**config.mk**
```make
export PLATFORM = asap7
export DESIGN_NAME = sdm_sync_alloc_flat
export DESIGN_NICKNAME = d
export VERILOG_FILES = /design/src/rtl/sdm_sync_alloc_pkg.sv /design/src/rtl/sdm_sync_alloc_if.sv /design/src/rtl/sdm_sync_alloc_rr_arb.sv /design/src/rtl/sdm_sync_alloc.sv /design/src/flat_wrapper.sv
export SDC_FILE = /design/constraint.sdc
export NUM_CORES = 2
export LEC_CHECK = 0
export BUFFER_PORTS_ARGS = -buffer_cell BUFx2_ASAP7_75t_R
export CORE_UTILIZATION = 45
export CORNER = TC
export CTS_CLUSTER_SIZE = 40
export DETAILED_ROUTE_END_ITERATION = 10
export PLACE_DENSITY = 0.63
export RECOVER_POWER = 50
export SYNTH_ARGS = -nofsm -noshare
export SYNTH_HDL_FRONTEND = slang
export SYNTH_HIERARCHICAL = 1
export SYNTH_MINIMUM_KEEP_SIZE = 0
export SYNTH_SLANG_ARGS = --single-unit
```
**constraint.sdc**
```tcl
# times in ps, capacitances in fF
create_clock -name clk -period 932 [get_ports clk]
set_input_delay 233 -clock clk [delete_from_list [all_inputs] [get_ports clk]]
set_output_delay 233 -clock clk [all_outputs]
set_load 10 [all_outputs]
```
**src/rtl/sdm_sync_alloc_pkg.sv**
```systemverilog
// Shared types and helpers for the SDM router switch allocator.
// Port numbering, XY turn legality and free sub-channel search.
package sdm_alloc_pkg;

    localparam int NP   = 5;
    localparam int MAXV = 32;

    typedef enum logic [2:0] {
        P_S = 3'd0,
        P_W = 3'd1,
        P_N = 3'd2,
        P_E = 3'd3,
        P_L = 3'd4
    } port_e;

    typedef struct packed {
        logic found;
        int   idx;
    } free_t;

    function automatic int vw_of(input int n);
        return (n > 1) ? $clog2(n) : 1;
    endfunction

    // X moves first: once a flit travels W/E it may only continue or eject.
    function automatic logic legal_turn(
        input logic [2:0] in_p,
        input logic [2:0] out_p
    );
        logic ok;
        if (out_p > 3'(P_L) || out_p == in_p) begin
            ok = 1'b0;
        end else if (in_p == 3'(P_W) || in_p == 3'(P_E)) begin
            ok = (out_p == 3'(P_W)) || (out_p == 3'(P_E)) ||
                 (out_p == 3'(P_L));
        end else begin
            ok = 1'b1;
        end
        return ok;
    endfunction

    function automatic free_t lowest_free(input logic [MAXV-1:0] busy);
        free_t f;
        f.found = 1'b0;
        f.idx   = 0;
        for (int i = MAXV - 1; i >= 0; i--) begin
            if (!busy[i]) begin
                f.found = 1'b1;
                f.idx   = i;
            end
        end
        return f;
    endfunction

endpackage

```
**src/rtl/sdm_sync_alloc_if.sv**
```systemverilog
// Request/grant/crossbar-config bundle between input buffers and allocator.
// master = requester side, slave = allocator side.
interface sdm_sync_alloc_if #(
    parameter int VCN = 4
);
    import sdm_alloc_pkg::*;

    localparam int RN = NP * VCN;
    localparam int IW = $clog2(RN);
    localparam int VW = vw_of(VCN);

    logic [RN-1:0]                   req_vld;
    logic [RN-1:0][2:0]              req_dir;
    logic [RN-1:0]                   rel;
    logic [RN-1:0]                   gnt;
    logic [RN-1:0][VW-1:0]           gnt_vc;
    logic [RN-1:0]                   held;
    logic [NP-1:0][VCN-1:0]          cfg_vld;
    logic [NP-1:0][VCN-1:0][IW-1:0]  cfg_src;
    logic                            err;

    modport master (
        output req_vld, req_dir, rel,
        input  gnt, gnt_vc, held, cfg_vld, cfg_src, err
    );

    modport slave (
        input  req_vld, req_dir, rel,
        output gnt, gnt_vc, held, cfg_vld, cfg_src, err
    );

endinterface

```
**src/rtl/sdm_sync_alloc_rr_arb.sv**
```systemverilog
// Round-robin arbiter: one-hot grant from ptr, ptr moves past the winner.
// Pointer only advances on an enabled cycle that actually grants.
module rr_arb #(
    parameter int N = 4
) (
    input  logic         clk,
    input  logic         rst,
    input  logic [N-1:0] i_req,
    input  logic         i_en,
    output logic [N-1:0] o_gnt
);

    localparam int PW = (N > 1) ? $clog2(N) : 1;

    logic [PW-1:0] r_ptr;
    logic [PW-1:0] w_nxt;
    logic [PW-1:0] w_idx;
    logic [PW:0]   w_sum;
    logic          w_hit;

    always_comb begin
        o_gnt = '0;
        w_hit = 1'b0;
        w_nxt = r_ptr;
        w_sum = '0;
        w_idx = '0;
        for (int i = 0; i < N; i++) begin
            w_sum = {1'b0, r_ptr} + (PW+1)'(i);
            if (w_sum >= (PW+1)'(N)) begin
                w_sum = w_sum - (PW+1)'(N);
            end
            w_idx = w_sum[PW-1:0];
            if (!w_hit && i_en && i_req[w_idx]) begin
                w_hit        = 1'b1;
                o_gnt[w_idx] = 1'b1;
                w_nxt = (w_idx == PW'(N - 1)) ? '0 : w_idx + PW'(1);
            end
        end
    end

    always_ff @(posedge clk) begin
        if (rst) begin
            r_ptr <= '0;
        end else if (w_hit) begin
            r_ptr <= w_nxt;
        end
    end

endmodule

```
**src/rtl/sdm_sync_alloc.sv**
```systemverilog
// Clocked switch allocator: per-output RR grant onto lowest free sub-channel,
// owner table drives the crossbar config until the holder releases.
module sdm_sync_alloc
    import sdm_alloc_pkg::*;
#(
    parameter int VCN = 4
) (
    input logic             clk,
    input logic             rst,
    sdm_sync_alloc_if.slave bus
);

    localparam int RN = NP * VCN;
    localparam int IW = $clog2(RN);
    localparam int VW = vw_of(VCN);

    logic [RN-1:0]                  r_gnt;
    logic [RN-1:0]                  r_held;
    logic [RN-1:0][VW-1:0]          r_vc;
    logic [NP-1:0][VCN-1:0]         r_cfg_vld;
    logic [NP-1:0][VCN-1:0][IW-1:0] r_cfg_src;
    logic                           r_err;

    logic [RN-1:0]          w_legal;
    logic [RN-1:0]          w_wait;
    logic [RN-1:0]          w_rel;
    logic [RN-1:0]          w_win;
    logic [RN-1:0][VW-1:0]  w_wvc;
    logic [NP-1:0][RN-1:0]  w_cand;
    logic [NP-1:0][RN-1:0]  w_agnt;
    logic [NP-1:0]          w_en;
    logic [NP-1:0]          w_any;
    logic [NP-1:0][VW-1:0]  w_fv;
    logic [NP-1:0][IW-1:0]  w_wsrc;
    logic [NP-1:0][VCN-1:0] w_set;
    logic [NP-1:0][VCN-1:0] w_clr;
    logic                   w_err;

    always_comb begin
        w_legal = '0;
        w_wait  = '0;
        w_rel   = '0;
        w_cand  = '0;
        w_err   = 1'b0;
        for (int r = 0; r < RN; r++) begin
            w_legal[r] = legal_turn(3'(r / VCN), bus.req_dir[r]);
            w_wait[r]  = bus.req_vld[r] && w_legal[r] && !r_held[r];
            w_rel[r]   = bus.rel[r] && r_held[r];
            for (int p = 0; p < NP; p++) begin
                if (w_wait[r] && bus.req_dir[r] == 3'(p)) begin
                    w_cand[p][r] = 1'b1;
                end
            end
            if (bus.req_vld[r] && (!w_legal[r] || r_held[r])) begin
                w_err = 1'b1;
            end
            if (bus.rel[r] && !r_held[r]) begin
                w_err = 1'b1;
            end
        end
    end

    // Unused high bits of the search vector read as busy.
    always_comb begin : free_search
        logic [MAXV-1:0] busy;
        free_t           fr;
        w_en = '0;
        w_fv = '0;
        busy = '1;
        fr   = '0;
        for (int p = 0; p < NP; p++) begin
            busy          = '1;
            busy[VCN-1:0] = r_cfg_vld[p];
            fr            = lowest_free(busy);
            w_en[p]       = fr.found;
            w_fv[p]       = VW'(fr.idx);
        end
    end

    for (genvar gp = 0; gp < NP; gp++) begin : g_arb
        rr_arb #(
            .N (RN)
        ) u_arb (
            .clk   (clk),
            .rst   (rst),
            .i_req (w_cand[gp]),
            .i_en  (w_en[gp]),
            .o_gnt (w_agnt[gp])
        );
    end

    always_comb begin
        w_win  = '0;
        w_wvc  = '0;
        w_any  = '0;
        w_wsrc = '0;
        w_set  = '0;
        w_clr  = '0;
        for (int p = 0; p < NP; p++) begin
            w_any[p] = |w_agnt[p];
            for (int r = 0; r < RN; r++) begin
                if (w_agnt[p][r]) begin
                    w_win[r]  = 1'b1;
                    w_wvc[r]  = w_fv[p];
                    w_wsrc[p] = IW'(r);
                end
            end
            for (int v = 0; v < VCN; v++) begin
                w_set[p][v] = w_any[p] && (w_fv[p] == VW'(v));
                w_clr[p][v] = r_cfg_vld[p][v] && w_rel[r_cfg_src[p][v]];
            end
        end
    end

    always_ff @(posedge clk) begin
        if (rst) begin
            r_gnt     <= '0;
            r_held    <= '0;
            r_vc      <= '0;
            r_cfg_vld <= '0;
            r_cfg_src <= '0;
            r_err     <= 1'b0;
        end else begin
            r_gnt <= w_win;
            for (int r = 0; r < RN; r++) begin
                if (w_win[r]) begin
                    r_held[r] <= 1'b1;
                    r_vc[r]   <= w_wvc[r];
                end else if (w_rel[r]) begin
                    r_held[r] <= 1'b0;
                    r_vc[r]   <= '0;
                end
            end
            for (int p = 0; p < NP; p++) begin
                for (int v = 0; v < VCN; v++) begin
                    if (w_set[p][v]) begin
                        r_cfg_vld[p][v] <= 1'b1;
                        r_cfg_src[p][v] <= w_wsrc[p];
                    end else if (w_clr[p][v]) begin
                        r_cfg_vld[p][v] <= 1'b0;
                        r_cfg_src[p][v] <= '0;
                    end
                end
            end
            if (w_err) begin
                r_err <= 1'b1;
            end
        end
    end

    assign bus.gnt     = r_gnt;
    assign bus.held    = r_held;
    assign bus.gnt_vc  = r_vc;
    assign bus.cfg_vld = r_cfg_vld;
    assign bus.cfg_src = r_cfg_src;
    assign bus.err     = r_err;

endmodule

```
**src/flat_wrapper.sv**
```systemverilog
// flat-port wrapper written by rule: the top's interface ports become plain ports
module sdm_sync_alloc_flat import sdm_alloc_pkg::*;
#(
    parameter int VCN = 4
)
  (clk, rst, bus_req_vld, bus_req_dir, bus_rel, bus_gnt, bus_gnt_vc, bus_held, bus_cfg_vld, bus_cfg_src, bus_err);
  sdm_sync_alloc_if #(.VCN(VCN)) bus_i ();
  input logic clk;
  input logic rst;
  input wire logic [$bits(bus_i.req_vld)-1:0] bus_req_vld;
  input wire logic [$bits(bus_i.req_dir)-1:0] bus_req_dir;
  input wire logic [$bits(bus_i.rel)-1:0] bus_rel;
  output wire logic [$bits(bus_i.gnt)-1:0] bus_gnt;
  output wire logic [$bits(bus_i.gnt_vc)-1:0] bus_gnt_vc;
  output wire logic [$bits(bus_i.held)-1:0] bus_held;
  output wire logic [$bits(bus_i.cfg_vld)-1:0] bus_cfg_vld;
  output wire logic [$bits(bus_i.cfg_src)-1:0] bus_cfg_src;
  output wire logic [$bits(bus_i.err)-1:0] bus_err;
  assign bus_i.req_vld = bus_req_vld;
  assign bus_i.req_dir = bus_req_dir;
  assign bus_i.rel = bus_rel;
  assign bus_gnt = bus_i.gnt;
  assign bus_gnt_vc = bus_i.gnt_vc;
  assign bus_held = bus_i.held;
  assign bus_cfg_vld = bus_i.cfg_vld;
  assign bus_cfg_src = bus_i.cfg_src;
  assign bus_err = bus_i.err;
  sdm_sync_alloc #(.VCN(VCN)) u_core (.clk(clk), .rst(rst), .bus(bus_i));
endmodule
```
==> summary.txt <==
Outcome
  – Run status: finished, violations left
  – Failing checks: setup timing

Logic synthesis
  – Cell taking the most area after synthesis: DFFHQNx1
  – Yosys reg bits: about 230
  – Most frequent cell after synthesis: AO21x1
  – Post-synth cell types: 65
  – Most frequent cells after synthesis: AO21x1 (697), BUFx2 (671), AND2x2 (669)
  – Syn Inst Count: roughly 8500
  – Register area share after synthesis: approximately 7.3%
  – Top_reg_cell synth: DFFHQNx1
  – Top cells by area, synth: DFFHQNx1 (7.3%), OA211x2 (7.0%), AO21x1 (6.8%)
  – Top cell type's share of synthesized area: under 10%
  – Synth Warn #: 38
  – Syn avg cell area: around 0.11 um2
  – Post-synth ARST share: 0%
  – Synth Cell Area: 897.9 um2

Floorplanning
  – DIE AREA: around 2200 um2
  – Row Count: roughly 170
  – Core box area: 1987 um2
  – # IOs: 303
  – Starting Density: 45.19%
  – Die height: ~47 um
  – Width of the die: about 47 um

Critical path
  – Crit-path max FO: 9
  – R2r startpoint: u_core/g_arb[1].u_arb/r_ptr[2]
  – CP endpoint: u_core/bus.cfg_src[38]
  – CP Launch Type: input port
  – Arrival @ worst endpoint: roughly 1000 ps
  – Crit end category: register
  – Max stage delay on crit path: 50 ps
  – Req. time, crit path: around 990 ps
  – WS Path Type: input port to register
  – Crit path from: bus_req_dir[8]
  – R2R Path End: u_core/bus.cfg_src[38]
  – R2R cell count: 24
  – R2R Setup Slk: ~13 ps
  – Slowest cell on crit path: OR5x1

Power
  – Power Density: a little over 9000 nW/um2
  – Maximum VDD drop: approximately 0.0036 V
  – Total power: ~9400 uW
  – Pleak: ~1.1 uW

Global route
  – First-pass GRT wire length: around 54 mm
  – Total Routing Usage GR: about a fifth
  – Vias in the first global route: 85790
  – Largest net degree at the start of global routing: roughly 110
  – GRT overflow: 0

CTS
  – CTS clk-pin slew, worst paths: between 15 and 20 ps
  – Worst-Skew Late Latency: 80 ps
  – CTS Hold Buffers Added: 0
  – CTS sink cnt: approximately 230
  – CTS buffer count: 16
  – H-tree depth: 1
  – CTS tree: done
  – Clock Path Buffers: 3
  – CTS root buffer: BUFx16f

Placement
  – Placed cells: around 9600
  – Post-DP HPWL: between 30 and 40 mm
  – GP Congestion: around 0.73
  – IO Port Bufs: approximately 300

Job
  – Max-cap violations: 0

STA
  – Setup ws final: -30.35 ps
  – Slew Limit Fails: 0
  – Final setup vio count: between 100 and 150
  – Final hold vios: 0
  – RSZ-0062 raised after global routing: true
  – Max Clock Skew: slightly below 8 ps
  – Slew HR: 4.675%
  – Final clock period utilization by the worst path: 103.3%
  – Minimum clock period: between 900 and 1000 ps
  – Least-Margin Pin Slew: 305.0 ps
  – Max frequency: a little over 1000 MHz
  – Setup TNS: -1396 ps

Drt
  – TritonRoute pass-1 iters: 6
  – Final wirelength: around 40 mm
  – ANT nets after route: 0
  – WL/cell: ~4.1 um
  – # DRC: 0
  – Vias/cell: 10.71
  – Vias after detailed routing: between 100k and 150k
  – Initial DRC count: 4480

Final layout
  – Post-layout nets: between 9000 and 10000
  – FF/Latch Area: roughly 66 um2
  – Final cell count without fillers: just under 10000
  – Synth-to-layout area growth: 13.75%
  – Area of the multi-input gates: between 700 and 800 um2
  – Layout cell share with drive strength beyond 1: a little under half
  – Diodes inserted: 0
  – Layout fillers: between 10000 and 15000

Min path
  – Hold Path Class: register to register
==> repair_timing <==
| action | in CTS | in global routing |
|---|---|---|
| setup buffers | 61 | 72 |
| pin swaps | 133 | 203 |
| gates resized for setup | 224 | 169 |
| endpoints found under the setup margin | 136 | 131 |
| gates cloned | 6 | 10 |
| endpoints found under the hold margin | 0 | 0 |
==> worst max-delay path, delay by kind of cell <==
kind | cells | cell delay (ps)
AOI/OAI and AO/OA | 11 | 384
buffers and inverters | 4 | 64
and+or+nand+nor | 11 | 333
==> cell type report <==
cell class                      instances  share of cell area [%]
Multi-Input combinational cell       6759                   72.94
Timing Repair Buffer                 1652                   15.07
Inverter                              647                   3.062
Sequential cell                       226                   6.485
Clock buffer                           23                  0.8065
Tap cell                              413                   1.179
Tie cell                               81                  0.3469
Clock inverter                          4                  0.1113
==> per-layer routing <==
| metal | wire length (um) | up-vias | GRT usage (%) |
|---|---|---|---|
| M2 | 10610 | 53050 | 42.90 |
| M7 | 83 | - | 0.3709 |
| M4 | 9005 | 2329 | 11.20 |
| M6 | 268 | 10 | 0.7295 |
| M1 | - | 34730 | - |
| M3 | 17000 | 14710 | 37.49 |
| M5 | 2821 | 202 | 7.815 |
==> state kept, by name (all words and copies together) (netlist names) <==
signal / flops
u_core/bus.gnt: 20
u_core/bus.cfg_src: 100
u_core/bus.gnt_vc: 40
u_core/g_arb.u_arb/r_ptr: 25
u_core/bus.err: 1
u_core/bus.cfg_vld: 20
u_core/bus.held: 20
==> worst min path at each step <==
stage | startpoint | to | slack [ps] | depth (start not counted)
after detailed placement | u_core/bus.gnt_vc[33] | u_core/bus.gnt_vc[33] | 66 | 2
final | u_core/bus.gnt_vc[33] | u_core/bus.gnt_vc[33] | 66 | 2
after global placement | u_core/bus.gnt_vc[37] | u_core/bus.gnt_vc[37] | 66 | 2
after CTS | u_core/bus.gnt_vc[33] | u_core/bus.gnt_vc[33] | 66 | 2
after floorplan | u_core/bus.gnt_vc[23] | u_core/bus.gnt_vc[23] | 64 | 2
after global routing | u_core/bus.gnt_vc[33] | u_core/bus.gnt_vc[33] | 67 | 2
==> through the flow <==
stage | hold slack, ps | setup slack (ps) | area (um2) | util (%)
floorplan | 63.81 | -72.45 | 906.0 | -
global placement | 65.79 | -132.2 | 980.7 | 49.35
detailed placement | 65.67 | -132.0 | 980.7 | 49.35
CTS | 66.25 | -19.21 | 1006 | 50.63
global route | 67.28 | -32.98 | 1021 | 51.40
finish | 65.87 | -30.35 | 1021 | 51.40
==> kinds of logic after synthesis <==
group / after synthesis / synth area share, %
and+or+nand+nor: 3300 / 34.47
xor gates and xnor gates: 68 / 1.218
buffers and inverters: 1523 / 11.33
other: 1 / 0.004871
adders and majority gates: 11 / 0.1607
AOI/OAI and AO/OA: 3370 / 45.48
DFF: 226 / 7.339
==> placed cells by master, fill, tap and decap left out, drive strengths merged, types with 104 or more instances in the layout <==
master     n
BUF     1675
AO21     705
AND2     681
INV      648
OR3      578
OA211    541
NAND2    432
OA21     429
AND3     428
AO32     421
AO221    394
NOR2     299
OR4      290
DFFHQN   226
OR2      186
AOI21    179
AND4     170
AO222    140
OAI21    124
OR5      104
==> power breakdown <==
part | internal, uW | leakage [uW] | switching (uW) | total [uW]
clock | 201 | 0.0140 | 126 | 327
combinational | 3910 | 1.05 | 4630 | 8540
sequential | 440 | 0.0513 | 106 | 546
total | 4550 | 1.12 | 4870 | 9420
No activity file was read; power rests on OpenSTA's default activity.
